--- src/rtl/prbs_pkg.sv ---
// Shared types and default constants for the PRBS receive checker.
package prbs_pkg;

   typedef enum logic [1:0] {
      ST_HUNT   = 2'd0,
      ST_VERIFY = 2'd1,
      ST_LOCKED = 2'd2
   } state_e;

   localparam int unsigned PRBS3_WIDTH = 3;
   localparam logic [2:0]  PRBS3_TAPS  = 3'b101;

endpackage

--- src/rtl/prbs_shadow_lfsr.sv ---
// Shadow copy of the transmit LFSR: shifts in received bits, or its own
// prediction when flywheeling, and exposes the predicted next bit.
module prbs_shadow_lfsr
   import prbs_pkg::*;
#(
   parameter int unsigned      WIDTH    = PRBS3_WIDTH,
   parameter logic [WIDTH-1:0] TAP_MASK = WIDTH'(PRBS3_TAPS)
) (
   input  logic             clk,
   input  logic             reset,
   input  logic             shift_en,
   input  logic             flywheel,
   input  logic             in_bit,
   output logic [WIDTH-1:0] shadow,
   output logic             predicted
);

   logic [WIDTH-1:0] shadow_q, shadow_d;
   logic             nb;

   always_comb begin
      predicted = ^(shadow_q & TAP_MASK);
      nb        = flywheel ? predicted : in_bit;
      shadow_d  = shadow_q;
      if (shift_en) begin
         shadow_d = {shadow_q[WIDTH-2:0], nb};
      end
   end

   always_ff @(posedge clk or negedge reset) begin
      if (!reset) begin
         shadow_q <= '0;
      end else begin
         shadow_q <= shadow_d;
      end
   end

   assign shadow = shadow_q;

endmodule

--- config.mk ---
export PLATFORM = asap7
export DESIGN_NAME = prbs_shadow_lfsr
export DESIGN_NICKNAME = d
export VERILOG_FILES = /design/src/rtl/prbs_pkg.sv /design/src/rtl/prbs_shadow_lfsr.sv
export SDC_FILE = /design/constraint.sdc
export NUM_CORES = 1
export LEC_CHECK = 0
export ABC_AREA = 1
export BUFFER_PORTS_ARGS = -buffer_cell BUFx2_ASAP7_75t_R
export CAP_MARGIN = 20
export CORE_AREA = 1 1 5.1 5.3
export CORNER = BC
export CTS_CLUSTER_SIZE = 30
export DETAILED_ROUTE_END_ITERATION = 10
export DIE_AREA = 0 0 6.1 6.3
export PLACE_DENSITY = 0.4
export SYNTH_ARGS = -nofsm -noshare
export SYNTH_HDL_FRONTEND = slang
export SYNTH_SLANG_ARGS = --single-unit
export TNS_END_PERCENT = 30
--- constraint.sdc ---
# times in ps, capacitances in fF
create_clock -name clk -period 100 [get_ports clk]
set_input_delay 15 -clock clk [delete_from_list [all_inputs] [get_ports clk]]
set_output_delay 15 -clock clk [all_outputs]
set_load 1 [all_outputs]
==> impl_metrics.yaml, run 1 <==
worst_setup_path:
  r2r_cells: 4
  cp-end-kind: "primary output"
  crit_path_start_kind: "register"
  cp-startpoint: "shadow[2]"
  worstPathRequired_ps: 85
  r2r_setup_slack_ps: -12
  cp_max_fo: 2
  r2r-end: "shadow[0]"
  crit_arrival_ps: 108
  critical_path_class: "reg -> out"
  r2r-start: "shadow[0]"
synthesis:
  yosysWarningCount: 1
  ys_ff_latch: 3
  ys_seq_area_share_pct: 46.7
  synth_compound_area_share_pct: 16.8
  synthXorXnorAreaFrac_pct: 7.19
  synth_comb_area_leader: "compound AO/OA/AOI/OAI gates"
  syn_area_sq_um: 2.44
  syn_inst: 19
  yosys.area_share.adder_pct: 0
  syn-mean-instance-area_sq_um: 0.128
  synth-simple-area-share_pct: 16.8
  yosysUniqueCellTypes: 10
pwr:
  power_frac_comb_pct: 36.8
  power_frac_clock_pct: 36.6
  switchingPower_mw: 0.0600
  finalPower_mw: 0.203
  ir_worst_vdd_uv: 5080
  intPower_mw: 0.143
  sequentialPowerShare_pct: 26.6
  p_sw_share_pct: 29.6
  powerDensity_nw_per_um2: 42800
  leakagePower_nw: 1.97
place:
  io_buffers: 8
  gp_congestion: 0.457
  dp_hpwl_microns: 44.9
cts:
  clkLatencyLatePin_ps: 25
  clk_pin_slew_worst_paths_ps: 7
  clock-root-buffer: "BUFx2"
  tritoncts: "done"
  cts_made_buffers: 3
  cts_buffer_depth: 2
  htreeDepth: 1
  cts.sinks: 3
sta:
  max_freq_ghz: 8.10
  hold-worst-slack_ps: 6.11
  slew_headroom_pct: 92.1
  fin_skew_ps: 0.809
  layout_setup_ws_ps: -23.5
  setup_viol: 5
  finalHoldViolCount: 0
  rsz0062_at_grt: "yes"
  finalCritPeriodShare_pct: 123
  fin_crit_ps: 123
  drv_slew: 0
  worst_pin_slew_ps: 25.2
global_route:
  grt_max_degree: 5
  track_usage_pct: 2.10
  grt_overflow: 0
  grt_pass1_wl_microns: 88
  grt_pass1_vias: 241
die:
  io_pins: 9
  dieArea_sq_um: 38.4
  dieHeight_microns: 6.30
  rows: 15
  start_util_pct: 14.8
  core_area_sq_um: 16.4
  die_w_microns: 6.10
detailed_routing:
  avgViaCountPerCell: 3.16
  totalWireLength_microns: 49
  ant_nets: 0
  drt_iter0_markers: 2
  drt_pre_antenna_iters: 2
  drc: 0
  vias: 215
  wire_per_inst_microns: 0.721
final_layout:
  largest_reg_flops: 3
  nFillCells: 97
  final_common_cell: "BUFx2"
  drive_gt1_share_pct: 50.0
  synthToLayoutAreaGrowth_pct: 94.6
  final_nets: 44
  insertedDiodeCount: 0
  final_cell_mix: "BUFx2 (11), BUFx3 (6), INVx1 (5), DFFASRHQNx1 (3), TIEHIx1 (3)"
outcome:
  status: "finished with violations"
  violations: "negative setup slack"
run:
  max_cap_viol_count: 0
hold_path:
  hold_path.class: "in -> async"
-- worst max-delay path by stage --
stage / end / slack [ps]
after global placement: predicted / 1
final: predicted / -23
after floorplan: shadow[0] / -3
after CTS: predicted / -25
after detailed placement: shadow[0] / -0.04
after global routing: predicted / -27
-- cell usage after synthesis --
cell type / count / area share, %
AO21x1: 2 / 7.2
AOI21x1: 1 / 4.8
DFFASRHQNx1: 3 / 47
INVx1: 6 / 11
NAND2x1: 1 / 3.6
NAND2x2: 1 / 6.0
NOR2x1: 2 / 7.2
OAI21x1: 1 / 4.8
TIEHIx1: 1 / 1.8
XOR2x1: 1 / 7.2
-- critical path: stages (launching register included) --
cell and delay (ps):
DFFASRHQNx1 45, XOR2x1 23, BUFx3 15
-- power by group through the flow --
stage          registers (mW)  logic [mW]  clock network, mW
2_1_floorplan          0.0551      0.0330                  0
3_3_place_gp           0.0543      0.0613                  0
3_5_place_dp           0.0545      0.0615                  0
4_1_cts                0.0541      0.0684             0.0748
5_1_grt                0.0544      0.0780             0.0801
6_report               0.0539      0.0746             0.0741
-- metrics by stage --
stage	TNS (ps)	util (%)	cell area, sq um	instances	worst slack, ps
floorplan	-3.15	-	2.52	21	-3.15
global placement	0	25.3	4.16	61	0.975
detailed placement	-0.0390	25.3	4.16	61	-0.0390
CTS	-77.4	28.4	4.65	67	-25.4
global route	-104	28.9	4.74	68	-27.1
finish	-83.7	28.9	4.74	68	-23.5
-- metal layers --
metal / vias to the layer above / GRT usage, % / routed length (microns)
M7: - / 0 / 0
M6: 0 / 0 / 0
M5: 0 / 3.37 / 9
M4: 9 / 1.38 / 5
M3: 14 / 3.09 / 20
M2: 106 / 2.87 / 14
M1: 86 / - / -
-- area by class of cell --
class / instances / area [sq um] / share of cell area [%]
Multi-Input combinational cell: 9 / 0.991 / 20.9
Clock buffer: 4 / 0.292 / 6.15
Sequential cell: 3 / 1.14 / 24.0
Inverter: 6 / 0.277 / 5.85
Tap cell: 30 / 0.875 / 18.5
Tie cell: 3 / 0.131 / 2.77
Timing Repair Buffer: 13 / 1.04 / 21.8
-- timing repair --
item / CTS / global route
endpoints found under the hold margin: 3 / 0
setup buffers: 0 / 1
endpoints found under the setup margin: 5 / 6
pin swaps: 2 / 1
hold buffers: 2 / 0
gates resized for setup: 4 / 0
-- cell families after synthesis --
logic type,after synthesis
xor+xnor,1
other cells,1
buf+inv,6
simple gates,4
compound gates,4
flops,3
Power figures use the tool's default switching activity.
==> run 2, diff against run 1 <==
--- a/config.mk
+++ b/config.mk
@@ -14,6 +14,7 @@
 export DETAILED_ROUTE_END_ITERATION = 10
 export DIE_AREA = 0 0 6.1 6.3
 export PLACE_DENSITY = 0.4
+export SKIP_LAST_GASP = 1
 export SYNTH_ARGS = -nofsm -noshare
 export SYNTH_HDL_FRONTEND = slang
 export SYNTH_SLANG_ARGS = --single-unit
==> run 2 against run 1 <==
The run still ends with negative setup slack unresolved. Largest cell class unchanged. Worst hold slack is essentially flat. Wire length is the same. Cell count is the same. Total power shrank 1.2%. First-iteration DRC count is the same. Sequential power is essentially flat. Highest routed layer unchanged. Via count grew 0.47%. Critical path depth is the same. Flip-flop and latch count is the same. Clock-buffer cell count is the same. Sequential share of layout area grew 0.22 points.
==> impl_metrics.yaml, run 2 (synthesis gave the netlist of run 1 again) <==
place:
  io_buffers: 8
  dp_hpwl_microns: 44.9
  gp_congestion: 0.457
  pre_cts_slack_ps: -0.0390
global_route:
  grt_max_degree: 5
  grt_pass1_wl_microns: 87
  grt_overflow: 0
  track_usage_pct: 2.08
  grt_pass1_vias: 239
final_layout:
  final_cell_mix: "BUFx2 (13), INVx1 (6), BUFx3 (4), DFFASRHQNx1 (3), TIEHIx1 (3)"
  multiInputGateArea_sq_um: 0.991
  final_nets: 44
  drive_gt1_share_pct: 47.4
  post-route-util_pct: 28.6
  nFillCells: 98
  synthToLayoutAreaGrowth_pct: 92.8
  insertedDiodeCount: 0
  final_common_cell: "BUFx2"
  seq_area_sq_um: 1.14
  largest_reg_flops: 3
sta:
  drv_slew: 0
  finalCritPeriodShare_pct: 124
  worst_pin_slew_ps: 25.2
  setup_viol: 5
  hold-worst-slack_ps: 6.11
  fin_crit_ps: 124
  slew_headroom_pct: 92.1
  rsz0062_at_grt: "yes"
  fin_skew_ps: 0.809
  layout_setup_ws_ps: -23.5
  max_freq_ghz: 8.10
  finalHoldViolCount: 0
detailed_routing:
  drc: 0
  wire_per_inst_microns: 0.721
  m3_length_microns: 20
  drt_iter0_markers: 2
  ant_nets: 0
  vias: 216
  wl_m4_microns: 5
  totalWireLength_microns: 49
  avgViaCountPerCell: 3.18
  drt-m2-wl_microns: 14
  drt_pre_antenna_iters: 2
worst_setup_path:
  cp-end-kind: "primary output"
  crit_arrival_ps: 109
  critical_path_class: "reg -> out"
  cp_max_fo: 2
  crit_path_start_kind: "register"
  worstPathRequired_ps: 85
outcome:
  violations: "negative setup slack"
  status: "finished with violations"
die:
  dieHeight_microns: 6.30
  start_util_pct: 14.8
  dieArea_sq_um: 38.4
  io_pins: 9
  die_w_microns: 6.10
  rows: 15
  core_area_sq_um: 16.4
cts:
  clk_pin_slew_worst_paths_ps: 7
  htreeDepth: 1
  cts_buffer_depth: 2
  clkLatencyLatePin_ps: 25
  clock-root-buffer: "BUFx2"
  cts.sinks: 3
  tritoncts: "done"
  cts_made_buffers: 3
run:
  max_cap_viol_count: 0
pwr:
  powerDensity_nw_per_um2: 42600
  leakagePower_nw: 1.91
  ir_worst_vdd_uv: 5000
hold_path:
  hold_path.class: "in -> async"
-- run 2: timing repair --
action,in CTS,in global routing
resized for setup,1,0
hold buffers,2,0
endpoints found under the hold margin,3,0
pin swaps,1,1
setup endpoints to repair,5,5
setup buffers,0,1
-- run 2: critical path, cell delays in order (launching register included) --
cell         delay (ps)
DFFASRHQNx1          45
XOR2x1               23
BUFx3                15
-- run 2: cell type report --
cell class | count | share of cell area, %
multi-input combinational | 9 | 21.1
clock buffer | 4 | 6.21
tie | 3 | 2.80
tap | 30 | 18.6
sequential | 3 | 24.2
timing repair buffer | 13 | 21.4
inverter | 6 | 5.59
-- run 2: report_power, final --
group	switching [mW]	internal [mW]	total, mW	leakage [nW]
clock	0.0220	0.0521	0.0741	0.174
sequential	0.00669	0.0472	0.0539	0.344
combinational	0.0310	0.0412	0.0721	1.39
total	0.0596	0.140	0.200	1.91
-- run 2: metal layers --
metal	up-vias	global-route usage, %	part of all wire [%]
M5	0	3.37	16
M6	0	0	0
M1	86	-	-
M7	-	0	0
M2	107	2.77	29
M3	14	3.09	41
M4	9	1.38	10
-- run 2: worst paths after layout --
kind	slack (ps)	to	from	cells after the start
max	-24	predicted	shadow[2]	2
min	6	shadow[1]	reset	3
max reg2reg	-12	shadow[0]	shadow[0]	4
min reg2reg	54	shadow[1]	shadow[1]	2
max in group asynchronous	82	shadow[0]	reset	3
min in group clk	13	shadow[0]	flywheel	4
-- run 2: stage by stage --
stage	area [sq um]	setup TNS, ps	cells	power (mW)
after detailed placement	4.16	-0.0390	61	0.116
after global placement	4.16	0	61	0.116
after CTS	4.61	-80.2	67	0.195
after global routing	4.69	-106	68	0.210
final	4.69	-86.1	68	0.200
after floorplan	2.52	-3.15	21	0.0880
==> run 3, diff against run 2 <==
--- a/config.mk
+++ b/config.mk
@@ -13,6 +13,7 @@
 export CTS_CLUSTER_SIZE = 30
 export DETAILED_ROUTE_END_ITERATION = 10
 export DIE_AREA = 0 0 6.1 6.3
+export GPL_TIMING_DRIVEN = 0
 export PLACE_DENSITY = 0.4
 export SKIP_LAST_GASP = 1
 export SYNTH_ARGS = -nofsm -noshare
==> run 3 against run 2 <==
The flow still finishes with violations (negative setup slack). Cell area decreased by 1.9%. Via count decreased by 4.6%. Core utilization decreased by 0.53 points. Flip-flop and latch count unchanged. Clock power about the same. Clock-buffer cell count unchanged. Worst setup slack got worse by 0.056 ps. Clock skew decreased by 0.13 ps. First-iteration DRC count decreased by 100%. Worst hold slack got worse by 0.055 ps. Largest power group unchanged.
==> impl_metrics.yaml, run 3 (synthesis gave the netlist of run 1 again) <==
outcome:
  status: "finished with violations"
  violations: "negative setup slack"
worst_setup_path:
  crit_path_start_kind: "register"
  critical_path_class: "reg -> out"
  worstPathRequired_ps: 85
  r2r-start: "shadow[2]"
  crit_arrival_ps: 109
  cp-startpoint: "shadow[0]"
  r2r_cells: 4
  endpoint: "predicted"
  r2r-end: "shadow[0]"
  cp-end-kind: "primary output"
  cp_max_fo: 2
  r2r_setup_slack_ps: -13
sta:
  fin_skew_ps: 0.679
  layout_setup_ws_ps: -23.6
  rsz0062_at_grt: "yes"
  worst_pin_slew_ps: 26.1
  finalCritPeriodShare_pct: 124
  slew_headroom_pct: 91.9
  max_freq_ghz: 8.09
  fin_crit_ps: 124
  finalHoldViolCount: 0
  drv_slew: 0
  setup_viol: 5
cts:
  clock-root-buffer: "BUFx2"
  clkLatencyLatePin_ps: 25
  cts_buffer_depth: 2
  tritoncts: "done"
  cts_made_buffers: 3
  cts.sinks: 3
  clk_pin_slew_worst_paths_ps: 7
  htreeDepth: 1
final_layout:
  final_common_cell: "BUFx2"
  post-route-util_pct: 28.1
  insertedDiodeCount: 0
  final_nets: 43
  largest_reg_flops: 3
  fin_area_sq_um: 4.61
  nFillCells: 92
  drive_gt1_share_pct: 45.9
  synthToLayoutAreaGrowth_pct: 89.2
  final_cell_mix: "BUFx2 (13), INVx1 (6), BUFx3 (3), DFFASRHQNx1 (3), TIEHIx1 (3)"
die:
  start_util_pct: 14.8
  core_area_sq_um: 16.4
  dieHeight_microns: 6.30
  rows: 15
  dieArea_sq_um: 38.4
  io_pins: 9
  die_w_microns: 6.10
global_route:
  grt_max_degree: 6
  track_usage_pct: 1.83
  grt_overflow: 0
  grt_pass1_vias: 217
  grt_pass1_wl_microns: 78
place:
  dp_hpwl_microns: 43.6
  placed_area_sq_um: 3.98
  io_buffers: 8
  gp_congestion: 0.457
detailed_routing:
  avgViaCountPerCell: 3.07
  drc: 0
  ant_nets: 0
  drt_pre_antenna_iters: 1
  highest_layer: "M5"
  vias: 206
  totalWireLength_microns: 51
  wire_per_inst_microns: 0.761
  wl_m4_microns: 4
  drt_iter0_markers: 0
  drt-m2-wl_microns: 12
  m3_length_microns: 30
pwr:
  leakagePower_nw: 1.85
  powerDensity_nw_per_um2: 43200
  ir_worst_vdd_uv: 5370
hold_path:
  hold_path.class: "in -> async"
run:
  max_cap_viol_count: 0
==> run 3: worst min-delay path by stage <==
| stage | depth (start not counted) | end | slack (ps) |
|---|---|---|---|
| final | 3 | shadow[2] | 6 |
| after detailed placement | 1 | shadow[0] | 11 |
| after global placement | 1 | shadow[0] | 10 |
| after CTS | 3 | shadow[0] | 6 |
| after floorplan | 0 | shadow[0] | -2 |
| after global routing | 3 | shadow[1] | 6 |
==> run 3: layout make-up <==
type / count / area (sq um) / share of cell area [%]
sequential: 3 / 1.14 / 24.7
multi-input combinational: 9 / 0.991 / 21.5
timing repair buffer: 12 / 0.919 / 19.9
tap: 30 / 0.875 / 19.0
clock buffer: 4 / 0.292 / 6.33
inverter: 6 / 0.262 / 5.70
tie: 3 / 0.131 / 2.85
==> run 3: metal layers <==
| metal | track usage, % | vias up |
|---|---|---|
| M1 | - | 84 |
| M2 | 2.46 | 105 |
| M3 | 3.74 | 9 |
| M4 | 0.229 | 8 |
| M5 | 2.50 | 0 |
| M6 | 0 | 0 |
| M7 | 0 | - |
==> run 3: stage by stage <==
| step | std cells | setup WS (ps) | power [mW] | TNS, ps | hold WS, ps |
|---|---|---|---|---|---|
| global placement | 59 | -7.45 | 0.110 | -12.7 | 10.1 |
| detailed placement | 59 | -7.12 | 0.111 | -12.8 | 10.6 |
| finish | 67 | -23.6 | 0.199 | -88.1 | 6.05 |
| global route | 67 | -26.9 | 0.206 | -106 | 6.17 |
| floorplan | 21 | -3.15 | 0.0880 | -3.15 | -1.90 |
| CTS | 67 | -24.6 | 0.201 | -92.7 | 6.14 |
==> run 3: what timing repair did <==
action | CTS | global route
setup buffers | 2 | 0
resized for setup | 1 | 0
endpoints found under the hold margin | 3 | 0
pin swaps | 1 | 0
hold buffers | 2 | 0
setup endpoints to repair | 5 | 6
==> run 3: critical path, stage by stage (launching register included) <==
cell and delay (ps):
DFFASRHQNx1 45, XOR2x1 23, BUFx3 15
==> run 3: power breakdown <==
group | switching [mW] | leakage (nW) | internal, mW
sequential | 0.00697 | 0.344 | 0.0472
combinational | 0.0301 | 1.33 | 0.0402
clock | 0.0222 | 0.174 | 0.0521
